**config.mk**
```make
export PLATFORM = ihp-sg13g2
export DESIGN_NAME = datamover_out
export DESIGN_NICKNAME = d
export VERILOG_FILES = /design/src/rtl/datamover_pkg.sv /design/src/rtl/datamover_burst_calc.sv /design/src/rtl/datamover_out.sv
export SDC_FILE = /design/constraint.sdc
export NUM_CORES = 1
export LEC_CHECK = 0
export BUFFER_PORTS_ARGS = -buffer_cell sg13g2_buf_2
export CORE_MARGIN = 30
export CORE_UTILIZATION = 51
export DETAILED_ROUTE_END_ITERATION = 6
export PLACE_DENSITY = 0.9
export SYNTH_ARGS = -nofsm -noshare
export SYNTH_HDL_FRONTEND = slang
export SYNTH_SLANG_ARGS = --single-unit
```
**constraint.sdc**
```tcl
create_clock -name clk -period 1.9 [get_ports clk]
set_input_delay 0.095 -clock clk [delete_from_list [all_inputs] [get_ports clk]]
set_output_delay 0.095 -clock clk [all_outputs]
set_load 0.02 [all_outputs]
```
**src/rtl/datamover_pkg.sv**
```systemverilog
// Shared definitions for the inbound and outbound packet movers:
// FSM states, packet length limits, descriptor layout and last-beat keep helper.
package datamover_pkg;

    typedef enum logic [1:0] {
        IDLE = 2'd0,
        ADDR = 2'd1,
        DATA = 2'd2
    } state_t;

    localparam int LEN_W  = 16;
    localparam int BEAT_W = 9;

    localparam logic [LEN_W-1:0] LEN_MIN = 16'd16;
    localparam logic [LEN_W-1:0] LEN_MAX = 16'd1600;

    // Descriptor: {length[15:0], address[ADDR_WIDTH-1:0]}
    localparam int DESC_ADDR_LSB = 0;

    function automatic int desc_len_lsb(input int addr_width);
        return addr_width;
    endfunction

    // One bit of the final-beat tkeep: low (len mod bpb) lanes, or all lanes on a whole beat.
    function automatic logic last_keep_bit(input logic [LEN_W-1:0] len, input int bpb, input int idx);
        int rem;
        rem = int'(len) % bpb;
        return (rem == 0) || (idx < rem);
    endfunction

endpackage

```
**src/rtl/datamover_burst_calc.sv**
```systemverilog
// Burst sizing: the smallest of MAX_BURST, the beats still owed, and the beats
// left before the next 4 KB boundary.
module datamover_burst_calc
    import datamover_pkg::*;
#(
    parameter int BPB       = 4,
    parameter int MAX_BURST = 16
) (
    input  logic [11:0]       addr_lo,
    input  logic [BEAT_W-1:0] remaining,
    output logic [BEAT_W-1:0] burst_beats,
    output logic [7:0]        arlen
);

    localparam int LOG_BPB = $clog2(BPB);

    logic [12:0] dist_4k;
    logic [12:0] lim;

    always_comb begin
        dist_4k = (13'd4096 - {1'b0, addr_lo}) >> LOG_BPB;
        lim     = 13'(MAX_BURST);
        if (13'(remaining) < lim) lim = 13'(remaining);
        if (dist_4k < lim) lim = dist_4k;
        burst_beats = BEAT_W'(lim);
        arlen       = 8'(lim - 13'd1);
    end

endmodule

```
**src/rtl/datamover_out.sv**
```systemverilog
// Memory-to-stream mover: takes {len, addr} descriptors, reads the buffer with
// INCR bursts and forwards R beats straight onto the output stream.
module datamover_out
    import datamover_pkg::*;
#(
    parameter int DATA_WIDTH = 32,
    parameter int ADDR_WIDTH = 32,
    parameter int MAX_BURST  = 16
) (
    input  logic                    clk,
    input  logic                    rst_n,
    input  logic [ADDR_WIDTH+15:0]  s_desc_tdata,
    input  logic                    s_desc_tvalid,
    output logic                    s_desc_tready,
    output logic [ADDR_WIDTH-1:0]   m_araddr,
    output logic [7:0]              m_arlen,
    output logic [2:0]              m_arsize,
    output logic [1:0]              m_arburst,
    output logic                    m_arvalid,
    input  logic                    m_arready,
    input  logic [DATA_WIDTH-1:0]   m_rdata,
    input  logic [1:0]              m_rresp,
    input  logic                    m_rlast,
    input  logic                    m_rvalid,
    output logic                    m_rready,
    output logic [DATA_WIDTH-1:0]   axi_stream_out_tdata,
    output logic [DATA_WIDTH/8-1:0] axi_stream_out_tkeep,
    output logic                    axi_stream_out_tlast,
    output logic                    axi_stream_out_tvalid,
    input  logic                    axi_stream_out_tready,
    output logic [1:0]              err_status,
    output logic [1:0]              dbg_state
);

    localparam int BPB     = DATA_WIDTH / 8;
    localparam int LOG_BPB = $clog2(BPB);
    localparam int LEN_LSB = desc_len_lsb(ADDR_WIDTH);

    // Handshakes: a transfer happens on a cycle where valid and ready are both
    // high; valid never waits on ready, and payload is held stable while valid is high.

    state_t                state, state_nx;
    logic                  init_q;
    logic [ADDR_WIDTH-1:0] addr_q;
    logic [LEN_W-1:0]      len_q;
    logic [BEAT_W-1:0]     remaining;
    logic [BEAT_W-1:0]     burst_left;
    logic [BEAT_W-1:0]     calc_beats;
    logic [7:0]            calc_arlen;
    logic [1:0]            err_q;
    logic [BPB-1:0]        keep_last;
    logic [LEN_W-1:0]      desc_len;
    logic [LEN_W:0]        len_round;
    logic                  desc_ok;
    logic                  desc_fire;
    logic                  beat_fire;
    logic                  final_beat;
    logic                  burst_end;

    assign desc_len   = s_desc_tdata[LEN_LSB +: LEN_W];
    assign len_round  = {1'b0, desc_len} + (LEN_W+1)'(BPB - 1);
    assign desc_ok    = (desc_len >= LEN_MIN) && (desc_len <= LEN_MAX);
    assign desc_fire  = (state == IDLE) && init_q && s_desc_tvalid;
    assign beat_fire  = (state == DATA) && m_rvalid && axi_stream_out_tready;
    assign final_beat = (remaining == BEAT_W'(1));
    assign burst_end  = (burst_left == BEAT_W'(1));

    assign m_araddr   = addr_q;
    assign m_arsize   = 3'(LOG_BPB);
    assign m_arburst  = 2'b01;
    assign err_status = err_q;
    assign dbg_state  = state;

    datamover_burst_calc #(
        .BPB       (BPB),
        .MAX_BURST (MAX_BURST)
    ) u_burst_calc (
        .addr_lo     (addr_q[11:0]),
        .remaining   (remaining),
        .burst_beats (calc_beats),
        .arlen       (calc_arlen)
    );

    always_comb begin
        for (int i = 0; i < BPB; i++) keep_last[i] = last_keep_bit(len_q, BPB, i);
    end

    always_ff @(posedge clk or negedge rst_n) begin
        if (!rst_n) state <= IDLE;
        else        state <= state_nx;
    end

    always_comb begin
        state_nx              = state;
        s_desc_tready         = 1'b0;
        m_arvalid             = 1'b0;
        m_arlen               = 8'd0;
        m_rready              = 1'b0;
        axi_stream_out_tdata  = '0;
        axi_stream_out_tkeep  = '0;
        axi_stream_out_tlast  = 1'b0;
        axi_stream_out_tvalid = 1'b0;
        case (state)
            IDLE: begin
                s_desc_tready = init_q;
                if (desc_fire && desc_ok) state_nx = ADDR;
            end
            ADDR: begin
                m_arvalid = 1'b1;
                m_arlen   = calc_arlen;
                if (m_arready) state_nx = DATA;
            end
            DATA: begin
                m_rready              = axi_stream_out_tready;
                axi_stream_out_tdata  = m_rdata;
                axi_stream_out_tvalid = m_rvalid;
                axi_stream_out_tlast  = final_beat;
                axi_stream_out_tkeep  = final_beat ? keep_last : '1;
                if (beat_fire && burst_end) state_nx = final_beat ? IDLE : ADDR;
            end
            default: state_nx = IDLE;
        endcase
    end

    // Burst end follows the beat counter; rlast is only cross-checked.
    always_ff @(posedge clk or negedge rst_n) begin
        if (!rst_n) begin
            init_q     <= 1'b0;
            addr_q     <= '0;
            len_q      <= '0;
            remaining  <= '0;
            burst_left <= '0;
            err_q      <= 2'b00;
        end else begin
            init_q <= 1'b1;
            if (desc_fire) begin
                if (desc_ok) begin
                    addr_q    <= s_desc_tdata[DESC_ADDR_LSB +: ADDR_WIDTH];
                    len_q     <= desc_len;
                    remaining <= BEAT_W'(len_round >> LOG_BPB);
                end else begin
                    err_q[0] <= 1'b1;
                end
            end
            if (state == ADDR && m_arready) burst_left <= calc_beats;
            if (beat_fire) begin
                addr_q     <= addr_q + ADDR_WIDTH'(BPB);
                remaining  <= remaining - BEAT_W'(1);
                burst_left <= burst_left - BEAT_W'(1);
                if (m_rresp != 2'b00 || m_rlast != burst_end) err_q[1] <= 1'b1;
            end
        end
    end

endmodule

```
==> impl_results.md, run 1 <==
* Via density at 6.14
* Synth area leaders: dfrbpq_1, and2_1, o21ai_1, nand2_1, a21oi_1
* Metal3 usage at 15.9%
* Vias in the first global route at 4,680
* Final setup margin at -154 ps
* Routed WL per cell at a little over 30 µm
* Worst path arrival time at about 2000 ps
* Starting DRT DRC Count at 303
* Commonest cells after routing, fill and taps aside: buf_2, dfrbpq_1, and2_1, buf_1, nand2_1
* Routed wl Metal3 at ~11 mm
* DRC at 0
* Pins over their fanout limit at 1
* Final hold vios at 0
* Initial Util at 52.6%
* Startpoint Class: flop
* GR peak layer: Metal2
* Grt total ovfl at 0
* Yosys top cell area share at between 30% and 40%
* CTS buffer count at 17
* CP required at between 1500 and 2000 ps
* CTS tree: done
* Pwr dens at 526 nW/µm²
* F_max at 487 MHz
* Worst-path clk slew at 30 ps
* Fin crit share at 108%
* Yosys Warn Count at 1
* CORE AREA at between 10,000 and 15,000 µm²
* Dpl hpwl at 18.3 mm
* Antenna diodes at 0
* Root Driver: buf_4
* Period minus WS final at 2050 ps
* Initial antenna violation count at 0
* Register area at 2800 µm²
* Vias at 4,813
* Worst slew pin tran at about 400 ps
* Pre-antenna DRT Iters at 4
* Metal4 usage at less than 1%
* Maximum VDD drop at between 10 and 15 mV
* # IOs at 179
* Fillcell total at 621
* Ratio of cells with drive above 1 in the final layout at roughly 28%
* Largest net degree at the start of global routing at 17
* Placed Area at 8820 µm²
* Mapped cell area at 7370 µm²
* Routed WL at roughly 24 mm
* Max transition margin at 84.1%
* Metal2 Routed Length at between 10 and 15 mm
* CTS Buffer Depth at 2
* Synthesized instance count at 526
* Area of the multi-input gates at 3900 µm²
* CP Capture Type: output port
* Place WS at 146 ps
* Site Rows at 31
* Critical setup path kind: reg -> out
* Nets at 868
* Yosys reg bits at 57
* Crit Path Max Fanout at 6
* DIE AREA at 32,500 µm²
* R2r setup slk at 100 ps
* Slew Limit Fails at 0
* Number of distinct library cells after synthesis at 38
* Leak at 323 nW
* Max Cap Viol at 0
* Metal2 Use GR at 22.0%
* Fin Clk Skew at 8.63 ps
* Sink Count at 57
* Top cell type by total area after synthesis: dfrbpq_1
* Register area share after synthesis at 37.9%
* Setup tns final at -1120 ps
* Area growth syn-to-layout at 38.8%
* Taps Inserted at 0
* Failing checks: max-fanout violations, negative setup slack
* Final ANT Viol Nets at 0
* Chip width at 180 µm
* Worst-Skew Late Latency at around 340 ps
* H-tree levels at 4
* DIE HEIGHT at about 180 µm
* Status: complete, but fails checks
* Port buffer count at 173
* Final instance area at 10,200 µm²
* GRT Overall Usage at 9.39%
* RSZ-0062 raised after global routing: yes
* GP Congestion at 0.652
* DR WL Metal4 at approximately 1.4 mm
* Syn avg cell area at ~14 µm²
* Global-route wire length before repair at around 35 mm
* Setup violations, final at 8
* Hold crit path type: in -> async
* Most common cell after layout, fill and taps aside: buf_2
==> stage by stage <==
stage / cells / utilization, % / total power [W] / hold slack (ps)
after global routing: 784 / 73.0 / 0.00562 / 9.42
after global placement: 704 / 62.9 / 0.00402 / 270
after detailed placement: 704 / 62.9 / 0.00410 / 278
after floorplan: 530 / - / 0.00349 / 192
final: 784 / 73.0 / 0.00538 / 20.3
after CTS: 780 / 72.1 / 0.00529 / 6.48
==> area by class of cell <==
cell class                      count  share of cell area [%]
Clock inverter                      7                   0.373
Tie cell                            6                   0.426
Multi-Input combinational cell    387                    38.2
Timing Repair Buffer              275                    27.9
Inverter                           35                    1.88
Clock buffer                       17                    3.83
Sequential cell                    57                    27.4
==> power breakdown <==
| group | switching, W | internal [W] |
|---|---|---|
| logic | 0.00110 | 0.000874 |
| registers | 0.000285 | 0.00211 |
| clock network | 0.000368 | 0.000645 |
==> path summary, 6_finish.rpt <==
check                                     startpoint                         to  depth (start not counted)
min in group clk                    s_desc_tdata[42]   remaining[8]$_DFFE_PN0P_                          3
hold / removal                                 rst_n    m_araddr[4]$_DFFE_PN0P_                          1
setup reg to reg             m_araddr[2]$_DFFE_PN0P_   m_araddr[19]$_DFFE_PN0P_                         10
hold reg to reg            err_status[0]$_DFFE_PN0P_  err_status[0]$_DFFE_PN0P_                          2
setup / recovery             m_araddr[2]$_DFFE_PN0P_                 m_arlen[2]                         13
max in group asynchronous                      rst_n   remaining[7]$_DFFE_PN0P_                          3
==> cells by family (layout without fill, tap and decap cells) <==
| family | Yosys count | in the layout | synth area share, % |
|---|---|---|---|
| other | 2 | 6 | 0.197 |
| flip-flops | 57 | 57 | 37.9 |
| AO/OA/AOI/OAI | 103 | 103 | 14.6 |
| XOR/XNOR | 18 | 18 | 3.55 |
| multiplexers | 13 | 13 | 3.25 |
| buffers and inverters | 80 | 334 | 9.34 |
| AND/OR/NAND/NOR | 253 | 253 | 31.2 |
==> state kept, by name (all words and copies together) (netlist names) <==
| register | flops |
|---|---|
| dbg_state | 2 |
| init_q | 1 |
| remaining | 9 |
| err_status | 2 |
| len_q | 2 |
| burst_left | 9 |
| m_araddr | 32 |
==> critical path, cell delays in order, from the launching register on <==
cell and delay, ps:
dfrbpq_2 200, buf_8 80, buf_8 70, and3_1 90, a22oi_1 110, buf_1 120
a221oi_1 100, or4_1 180, a22oi_1 130, buf_2 130, buf_8 80, nand4_1 100
and3_1 140, buf_8 90
==> metal layers <==
metal / up-vias / part of all wire [%]
Metal1: 2349 / -
Metal2: 2199 / 46
Metal3: 261 / 47
Metal4: 4 / 5.9
Metal5: - / 0.088
==> Yosys cell counts (all sizes together) <==
cell,instances
a221oi,18
a21oi,30
dfrbpq,57
or2,11
nor2,36
and3,8
a21o,5
nand4,8
nand3,26
nor4,10
mux2,13
nand3b,4
nand2,46
buf,45
tielo,1
tiehi,1
nor2b,10
inv,35
nor3,19
and4,3
o21ai,37
or3,2
or4,4
and2,53
xnor2,13
a22oi,13
nand2b,13
xor2,5
==> what timing repair did <==
item	4_1_cts	5_1_grt
setup buffers	15	5
gates resized for setup	18	14
hold buffers	37	0
setup endpoints to repair	8	13
endpoints found under the hold margin	36	0
pin swaps	9	8
Note: power is estimated with default switching activity, not from simulation.
==> inputs of run 2 (changes only) <==
--- a/config.mk
+++ b/config.mk
@@ -7,9 +7,9 @@
 export LEC_CHECK = 0
 export BUFFER_PORTS_ARGS = -buffer_cell sg13g2_buf_2
 export CORE_MARGIN = 30
-export CORE_UTILIZATION = 51
+export CORE_UTILIZATION = 55
 export DETAILED_ROUTE_END_ITERATION = 6
-export PLACE_DENSITY = 0.9
+export PLACE_DENSITY = 0.95
 export SYNTH_ARGS = -nofsm -noshare
 export SYNTH_HDL_FRONTEND = slang
 export SYNTH_SLANG_ARGS = --single-unit
==> constraint.sdc (replaced) <==
create_clock -name clk -period 2.4 [get_ports clk]
set_input_delay 0.12 -clock clk [delete_from_list [all_inputs] [get_ports clk]]
set_output_delay 0.12 -clock clk [all_outputs]
set_load 0.02 [all_outputs]
==> impl_results.md, run 2 (synthesized netlist as in run 1, its figures left out) <==
* Starting DRT DRC Count at 289 (-4.6%)
* Initial Util at 56.4% (+3.8 points)
* Final setup margin at 186 ps (+340 ps)
* Setup tns final at 0 ps (+1120 ps)
* Maximum VDD drop at 21.3 mV (+110%)
* Final ANT Viol Nets at 0 (unchanged)
* GP Congestion at 0.661 (+1.5%)
* CP required at 2280 ps (+480 ps)
* Hold crit path type: in -> reg
* Max reg flops at 32 (unchanged)
* Worst slew pin tran at 460 ps (+61.3 ps)
* Fin crit share at between 90 and 100%
* Pwr dens at 419 nW/µm² (-20%)
* Worst-path clk slew at 30 ps (about the same)
* Largest net degree at the start of global routing at 17 (unchanged)
* Final hold vios at 0 (unchanged)
* H-tree levels at 4 (unchanged)
* Vias at 4,510 (-6.3%)
* Initial antenna violation count at 0 (unchanged)
* Slew Limit Fails at 0 (unchanged)
* Site Rows at 30 (-3.2%)
* Ratio of cells with drive above 1 in the final layout at 26.5% (-1.9 points)
* Pins over their fanout limit at 1 (unchanged)
* Routed WL at 21.9 mm (-7.9%)
* CTS resizes at 0 (-18)
* CTS buffer count at 17 (unchanged)
* CTS Buffer Depth at 2 (unchanged)
* Dpl hpwl at 18.0 mm (-1.5%)
* Max Cap Viol at 0 (unchanged)
* Sink Count at 57 (unchanged)
* CTS tree: done
* Commonest cells after routing, fill and taps aside: buf_2, dfrbpq_1, and2_1
* Antenna diodes at 0 (unchanged)
* Vias in the first global route at 4,419 (-5.6%)
* Taps Inserted at 0 (unchanged)
* F_max at 452 MHz
* DIE HEIGHT at 176 µm (-2.5%)
* DP Cell Count at 695 (-1.3%)
* Status: complete, but fails checks
* Startpoint Class: flop
* Critical setup path kind: reg -> out
* Nets at 834 (-3.9%)
* Pre-antenna DRT Iters at 4 (unchanged)
* Place WS at 576 ps (+431 ps)
* Failing checks: max-fanout violations
* Global-route wire length before repair at 32.1 mm (-7.6%)
* RSZ-0062 raised after global routing: no
* GRT Overall Usage at 9.31% (-0.082 points)
* Most common cell after layout, fill and taps aside: buf_2
* Period minus WS final at about 2200 ps
* CORE AREA at 13,100 µm² (-6.7%)
* CP Capture Type: output port
* Via density at 6.01 (-2.0%)
* Grt total ovfl at 0 (unchanged)
* Routed WL per cell at 29.1 µm (-3.7%)
* Port buffer count at 173 (unchanged)
* Worst-Skew Late Latency at 330 ps (about the same)
* Max transition margin at 81.7% (-2.4 points)
* Setup violations, final at 0 (-8)
* Crit Path Max Fanout at 8 (+2)
* DRC at 0 (unchanged)
* Fin Clk Skew at 3.52 ps (-5.11 ps)
* Root Driver: buf_4
* Worst path arrival time at 2090 ps (+130 ps)
* Leak at 290 nW (-10%)
* Area growth syn-to-layout at 31.3%
* Non-Filler Instances at 750 (-4.3%)
* Chip width at 176 µm (-2.5%)
* DIE AREA at 30,900 µm² (-4.9%)
* # IOs at 179 (unchanged)
-- run 2: repair_timing --
action / 4_1_cts / 5_1_grt
endpoints found under the hold margin: 31 / 0
hold buffers: 31 / 0
setup buffers: 0 / 0
-- run 2: per-stage QoR --
| step | util (%) | hold slack, ps | area (µm²) | power [W] |
|---|---|---|---|---|
| 5_1_grt | 74.1 | 4.09 | 9670 | 0.00425 |
| 3_5_place_dp | 66.9 | 275 | 8740 | 0.00322 |
| 4_1_cts | 74.1 | 3.72 | 9670 | 0.00405 |
| 3_3_place_gp | 66.9 | 275 | 8740 | 0.00316 |
| 6_report | 74.1 | 17.0 | 9670 | 0.00405 |
| 2_1_floorplan | - | 217 | 7400 | 0.00276 |
-- run 2: final timing paths --
kind                                           startpoint                        end  slack [ps]  cells after the start
worst min-delay path                      s_desc_tdata[8]    m_araddr[8]$_DFFE_PN0P_          20                      3
worst max-delay path              m_araddr[2]$_DFFE_PN0P_                 m_arlen[3]         190                     10
worst max register to register    m_araddr[2]$_DFFE_PN0P_  burst_left[1]$_DFFE_PN0P_         580                      9
min in group asynchronous                           rst_n   m_araddr[28]$_DFFE_PN0P_          40                      1
worst min register to register  err_status[1]$_DFFE_PN0P_  err_status[1]$_DFFE_PN0P_         290                      2
max in group asynchronous                           rst_n           init_q$_DFF_PN0_        1600                      4
-- run 2: metal layers --
layer   wire length [µm]  track usage, %  up-vias
Metal4               840           0.159        5
Metal5                34               0        -
Metal1                 -               -     2273
Metal2             10500            22.0     2056
Metal3             10500            15.8      176
-- run 2: power breakdown --
part           internal [W]  switching [W]  total [W]
clock              0.000510       0.000283   0.000792
combinational      0.000581       0.000794    0.00138
sequential          0.00166       0.000224    0.00189
-- run 2: cell type report --
| cell class | instances | area (µm²) |
|---|---|---|
| timing repair buffer | 241 | 2340 |
| multi-input combinational | 387 | 3870 |
| clock inverter | 7 | 38.1 |
| clock buffer | 17 | 392 |
| fill | 586 | 3390 |
| sequential | 57 | 2790 |
| tie | 6 | 43.5 |
| inverter | 35 | 192 |
-- run 2: worst max-delay path, stage by stage (launching register included) --
cell and delay [ps]:
dfrbpq_1 230, buf_1 160, and3_1 110, a22oi_1 130
a221oi_1 130, or4_1 230, a22oi_1 190, buf_1 220
nand4_1 140, and3_1 120, buf_2 100
==> inputs of run 3 (changes only) <==
--- a/config.mk
+++ b/config.mk
@@ -7,9 +7,9 @@
 export LEC_CHECK = 0
 export BUFFER_PORTS_ARGS = -buffer_cell sg13g2_buf_2
 export CORE_MARGIN = 30
-export CORE_UTILIZATION = 55
+export CORE_UTILIZATION = 46
 export DETAILED_ROUTE_END_ITERATION = 6
-export PLACE_DENSITY = 0.95
+export PLACE_DENSITY = 0.86
 export SYNTH_ARGS = -nofsm -noshare
 export SYNTH_HDL_FRONTEND = slang
 export SYNTH_SLANG_ARGS = --single-unit
==> constraint.sdc (replaced) <==
create_clock -name clk -period 1.9 [get_ports clk]
set_input_delay 0.095 -clock clk [delete_from_list [all_inputs] [get_ports clk]]
set_output_delay 0.095 -clock clk [all_outputs]
set_load 0.02 [all_outputs]
==> impl_results.md, run 3 (synthesized netlist as in run 1, its figures left out) <==
* RSZ-0062 raised after global routing: yes
* CORE AREA at 15,700 µm² (+21%)
* Critical path, cell by cell: nor4_2 -> buf_2 -> a22oi_1 -> a221oi_1 -> or4_1 -> a22oi_1 -> buf_1 -> o21ai_1 -> and2_2 -> buf_2
* CTS tree: done
* GRT Overall Usage at 8.44% (-0.87 points)
* NetSw at 0.00171 W (+32%)
* Fin Clk Skew at 4.97 ps (+1.46 ps)
* CP required at 1800 ps (-480 ps)
* Period minus WS final at about 2000 ps
* Final instance area at 10,100 µm² (+4.3%)
* Utilization after layout at 64.1% (-10 points)
* Antenna diodes at 0 (unchanged)
* Max reg flops at 32 (unchanged)
* Status: complete, but fails checks
* Initial antenna violation count at 0 (unchanged)
* Hold crit path type: in -> reg
* Initial Util at 46.8% (-9.6 points)
* Sw Ratio at 32.3% (+0.24 points)
* CTS Buffer Depth at 2 (unchanged)
* Worst slew pin tran at 308 ps (-152 ps)
* R2r setup slk at 160 ps (-420 ps)
* FF-to-FF path depth at 9 (unchanged)
* Fin crit share at 105%
* Vias at 4,619 (+2.4%)
* # IOs at 179 (unchanged)
* Hold Path Depth at 3 (unchanged)
* Gate power share at 36.0% (+2.1 points)
* Root Driver: buf_4
* Pre-antenna DRT Iters at 4 (unchanged)
* Setup violations, final at 8 (+8)
* Vias in the first global route at 4,599 (+4.1%)
* Hold Crit Endpoint: err_status[1]$_DFFE_PN0P_
* DR WL Metal4 at 754 µm (-10%)
* Startpoint Class: flop
* Max stage delay cell, worst path: dfrbpq_2
* Routed WL per cell at 29.0 µm (-0.46%)
* Starting DRT DRC Count at 270 (-6.6%)
* DIE HEIGHT at 187 µm (+6.2%)
* Worst-Skew Late Latency at 330 ps (about the same)
* Taps Inserted at 0 (unchanged)
* GP Congestion at 0.674 (+2.0%)
* CP top delay family: compound AO/OA/AOI/OAI gates
* Dpl hpwl at 18.6 mm (+3.5%)
* Commonest cells after routing, fill and taps aside: buf_2, buf_1, and2_1, dfrbpq_1, nand2_1
* Pins over their fanout limit at 1 (unchanged)
* H-tree levels at 4 (unchanged)
* Maximum VDD drop at 15.0 mV (-30%)
* DRC at 0 (unchanged)
* Worst-path clk slew at 30 ps (about the same)
* Metal2 Routed Length at 11.6 mm (+10%)
* Largest net degree at the start of global routing at 17 (unchanged)
* Seq pwr share at 44.9% (-1.6 points)
* DP Cell Count at 703 (+1.2%)
* Cell internal pwr at 0.00358 W (+30%)
* Placed Area at 8810 µm² (+0.81%)
* Chip width at 187 µm (+6.2%)
* Non-Filler Instances at 784 (+4.5%)
* Final hold vios at 0 (unchanged)
* Grt total ovfl at 0 (unchanged)
* Pwr dens at 525 nW/µm² (+25%)
* Routed WL at 22.7 mm (+4.0%)
* F_max at 501 MHz
* Max transition margin at 87.7% (+6.0 points)
* Sink Count at 57 (unchanged)
* RR Endpoint: m_araddr[19]$_DFFE_PN0P_
* Routed wl Metal3 at 10.4 mm (-0.79%)
* Worst path arrival time at 1900 ps (-190 ps)
* Crit Path Max Fanout at 4 (-4)
* Crit path largest cell delay at 200 ps (-30 ps)
* Most common cell after layout, fill and taps aside: buf_2
* Leak at 431 nW (+49%)
* CTS buffer count at 17 (unchanged)
* Clock power share at 19.1% (-0.4 points)
* Via density at 5.89 (-2.0%)
* Area growth syn-to-layout at 36.9%
* Failing checks: max-fanout violations, negative setup slack
* Max Cap Viol at 0 (unchanged)
* Slew Limit Fails at 0 (unchanged)
* CP Capture Type: output port
* Port buffer count at 173 (unchanged)
* Critical R2R Launch: m_araddr[2]$_DFFE_PN0P_
* Final setup margin at -96.5 ps (-282 ps)
* DIE AREA at 34,800 µm² (+13%)
* Critical setup path kind: reg -> out
* Nets at 868 (+4.1%)
* Global-route wire length before repair at 32.8 mm (+2.2%)
* Final ANT Viol Nets at 0 (unchanged)
* Site Rows at 33 (+10%)
* WP buf/inv at 3 (unchanged)
* Ratio of cells with drive above 1 in the final layout at 27.7% (+1.1 points)
* Worst hold start: m_rresp[1]
==> run 3: final cells by class <==
| class | count | area, µm² |
|---|---|---|
| inverters | 35 | 192 |
| tie cells | 6 | 43.5 |
| clock buffers | 17 | 392 |
| fillers | 808 | 5660 |
| multi-input cells | 387 | 3880 |
| repair buffers | 275 | 2740 |
| flip-flops and latches | 57 | 2800 |
| clock inverters | 7 | 38.1 |
==> run 3: routing by layer <==
| metal | global-route usage, % | share of wire (%) | vias up |
|---|---|---|---|
| Metal5 | 0 | 0.053 | - |
| Metal2 | 21.0 | 51 | 2101 |
| Metal3 | 13.5 | 46 | 161 |
| Metal1 | - | - | 2355 |
| Metal4 | 0.130 | 3.3 | 2 |
==> run 3: worst reg2reg max path: stages (launching register included) <==
cell and delay, ps:
dfrbpq_2 210, buf_1 90, buf_1 160, and4_2 270, nand4_1 180, nor4_1 250
and2_1 210, nand2b_1 80, mux2_1 140, o21ai_1 40
==> run 3: power by group through the flow <==
stage               clock network (W)  registers [W]  logic (W)
detailed placement                  0        0.00238    0.00172
finish                        0.00101        0.00238    0.00191
floorplan                           0        0.00241    0.00108
global placement                    0        0.00235    0.00167
CTS                           0.00102        0.00237    0.00183
global route                  0.00108        0.00241    0.00205
==> run 3: worst max-delay path by stage <==
| stage | slack (ps) | cells past startpoint | startpoint | end |
|---|---|---|---|---|
| detailed placement | 70 | 10 | m_araddr[3]$_DFFE_PN0P_ | m_arlen[3] |
| global placement | 190 | 9 | m_araddr[2]$_DFFE_PN0P_ | m_arlen[2] |
| floorplan | 160 | 10 | m_araddr[3]$_DFFE_PN0P_ | m_arlen[5] |
| finish | -100 | 10 | m_araddr[3]$_DFFE_PN0P_ | m_arlen[5] |
| CTS | -20 | 10 | remaining[1]$_DFFE_PN0P_ | m_arlen[4] |
| global route | -230 | 10 | m_araddr[3]$_DFFE_PN0P_ | m_arlen[5] |
==> run 3: what timing repair did <==
action | CTS | global route
hold endpoints to repair | 34 | 3
endpoints found under the setup margin | 8 | 9
hold buffers | 34 | 1
gates resized for setup | 13 | 8
setup buffers | 14 | 8
pin swaps | 8 | 7
==> run 3: stage by stage <==
stage               setup slack (ps)  hold slack [ps]  power, W  setup TNS [ps]
floorplan                        162              192   0.00349               0
global placement                 185              268   0.00402               0
detailed placement              70.9              268   0.00410               0
CTS                            -21.1             1.17   0.00523           -99.2
global route                    -229             1.82   0.00555           -1770
finish                         -96.5             11.8   0.00530            -669
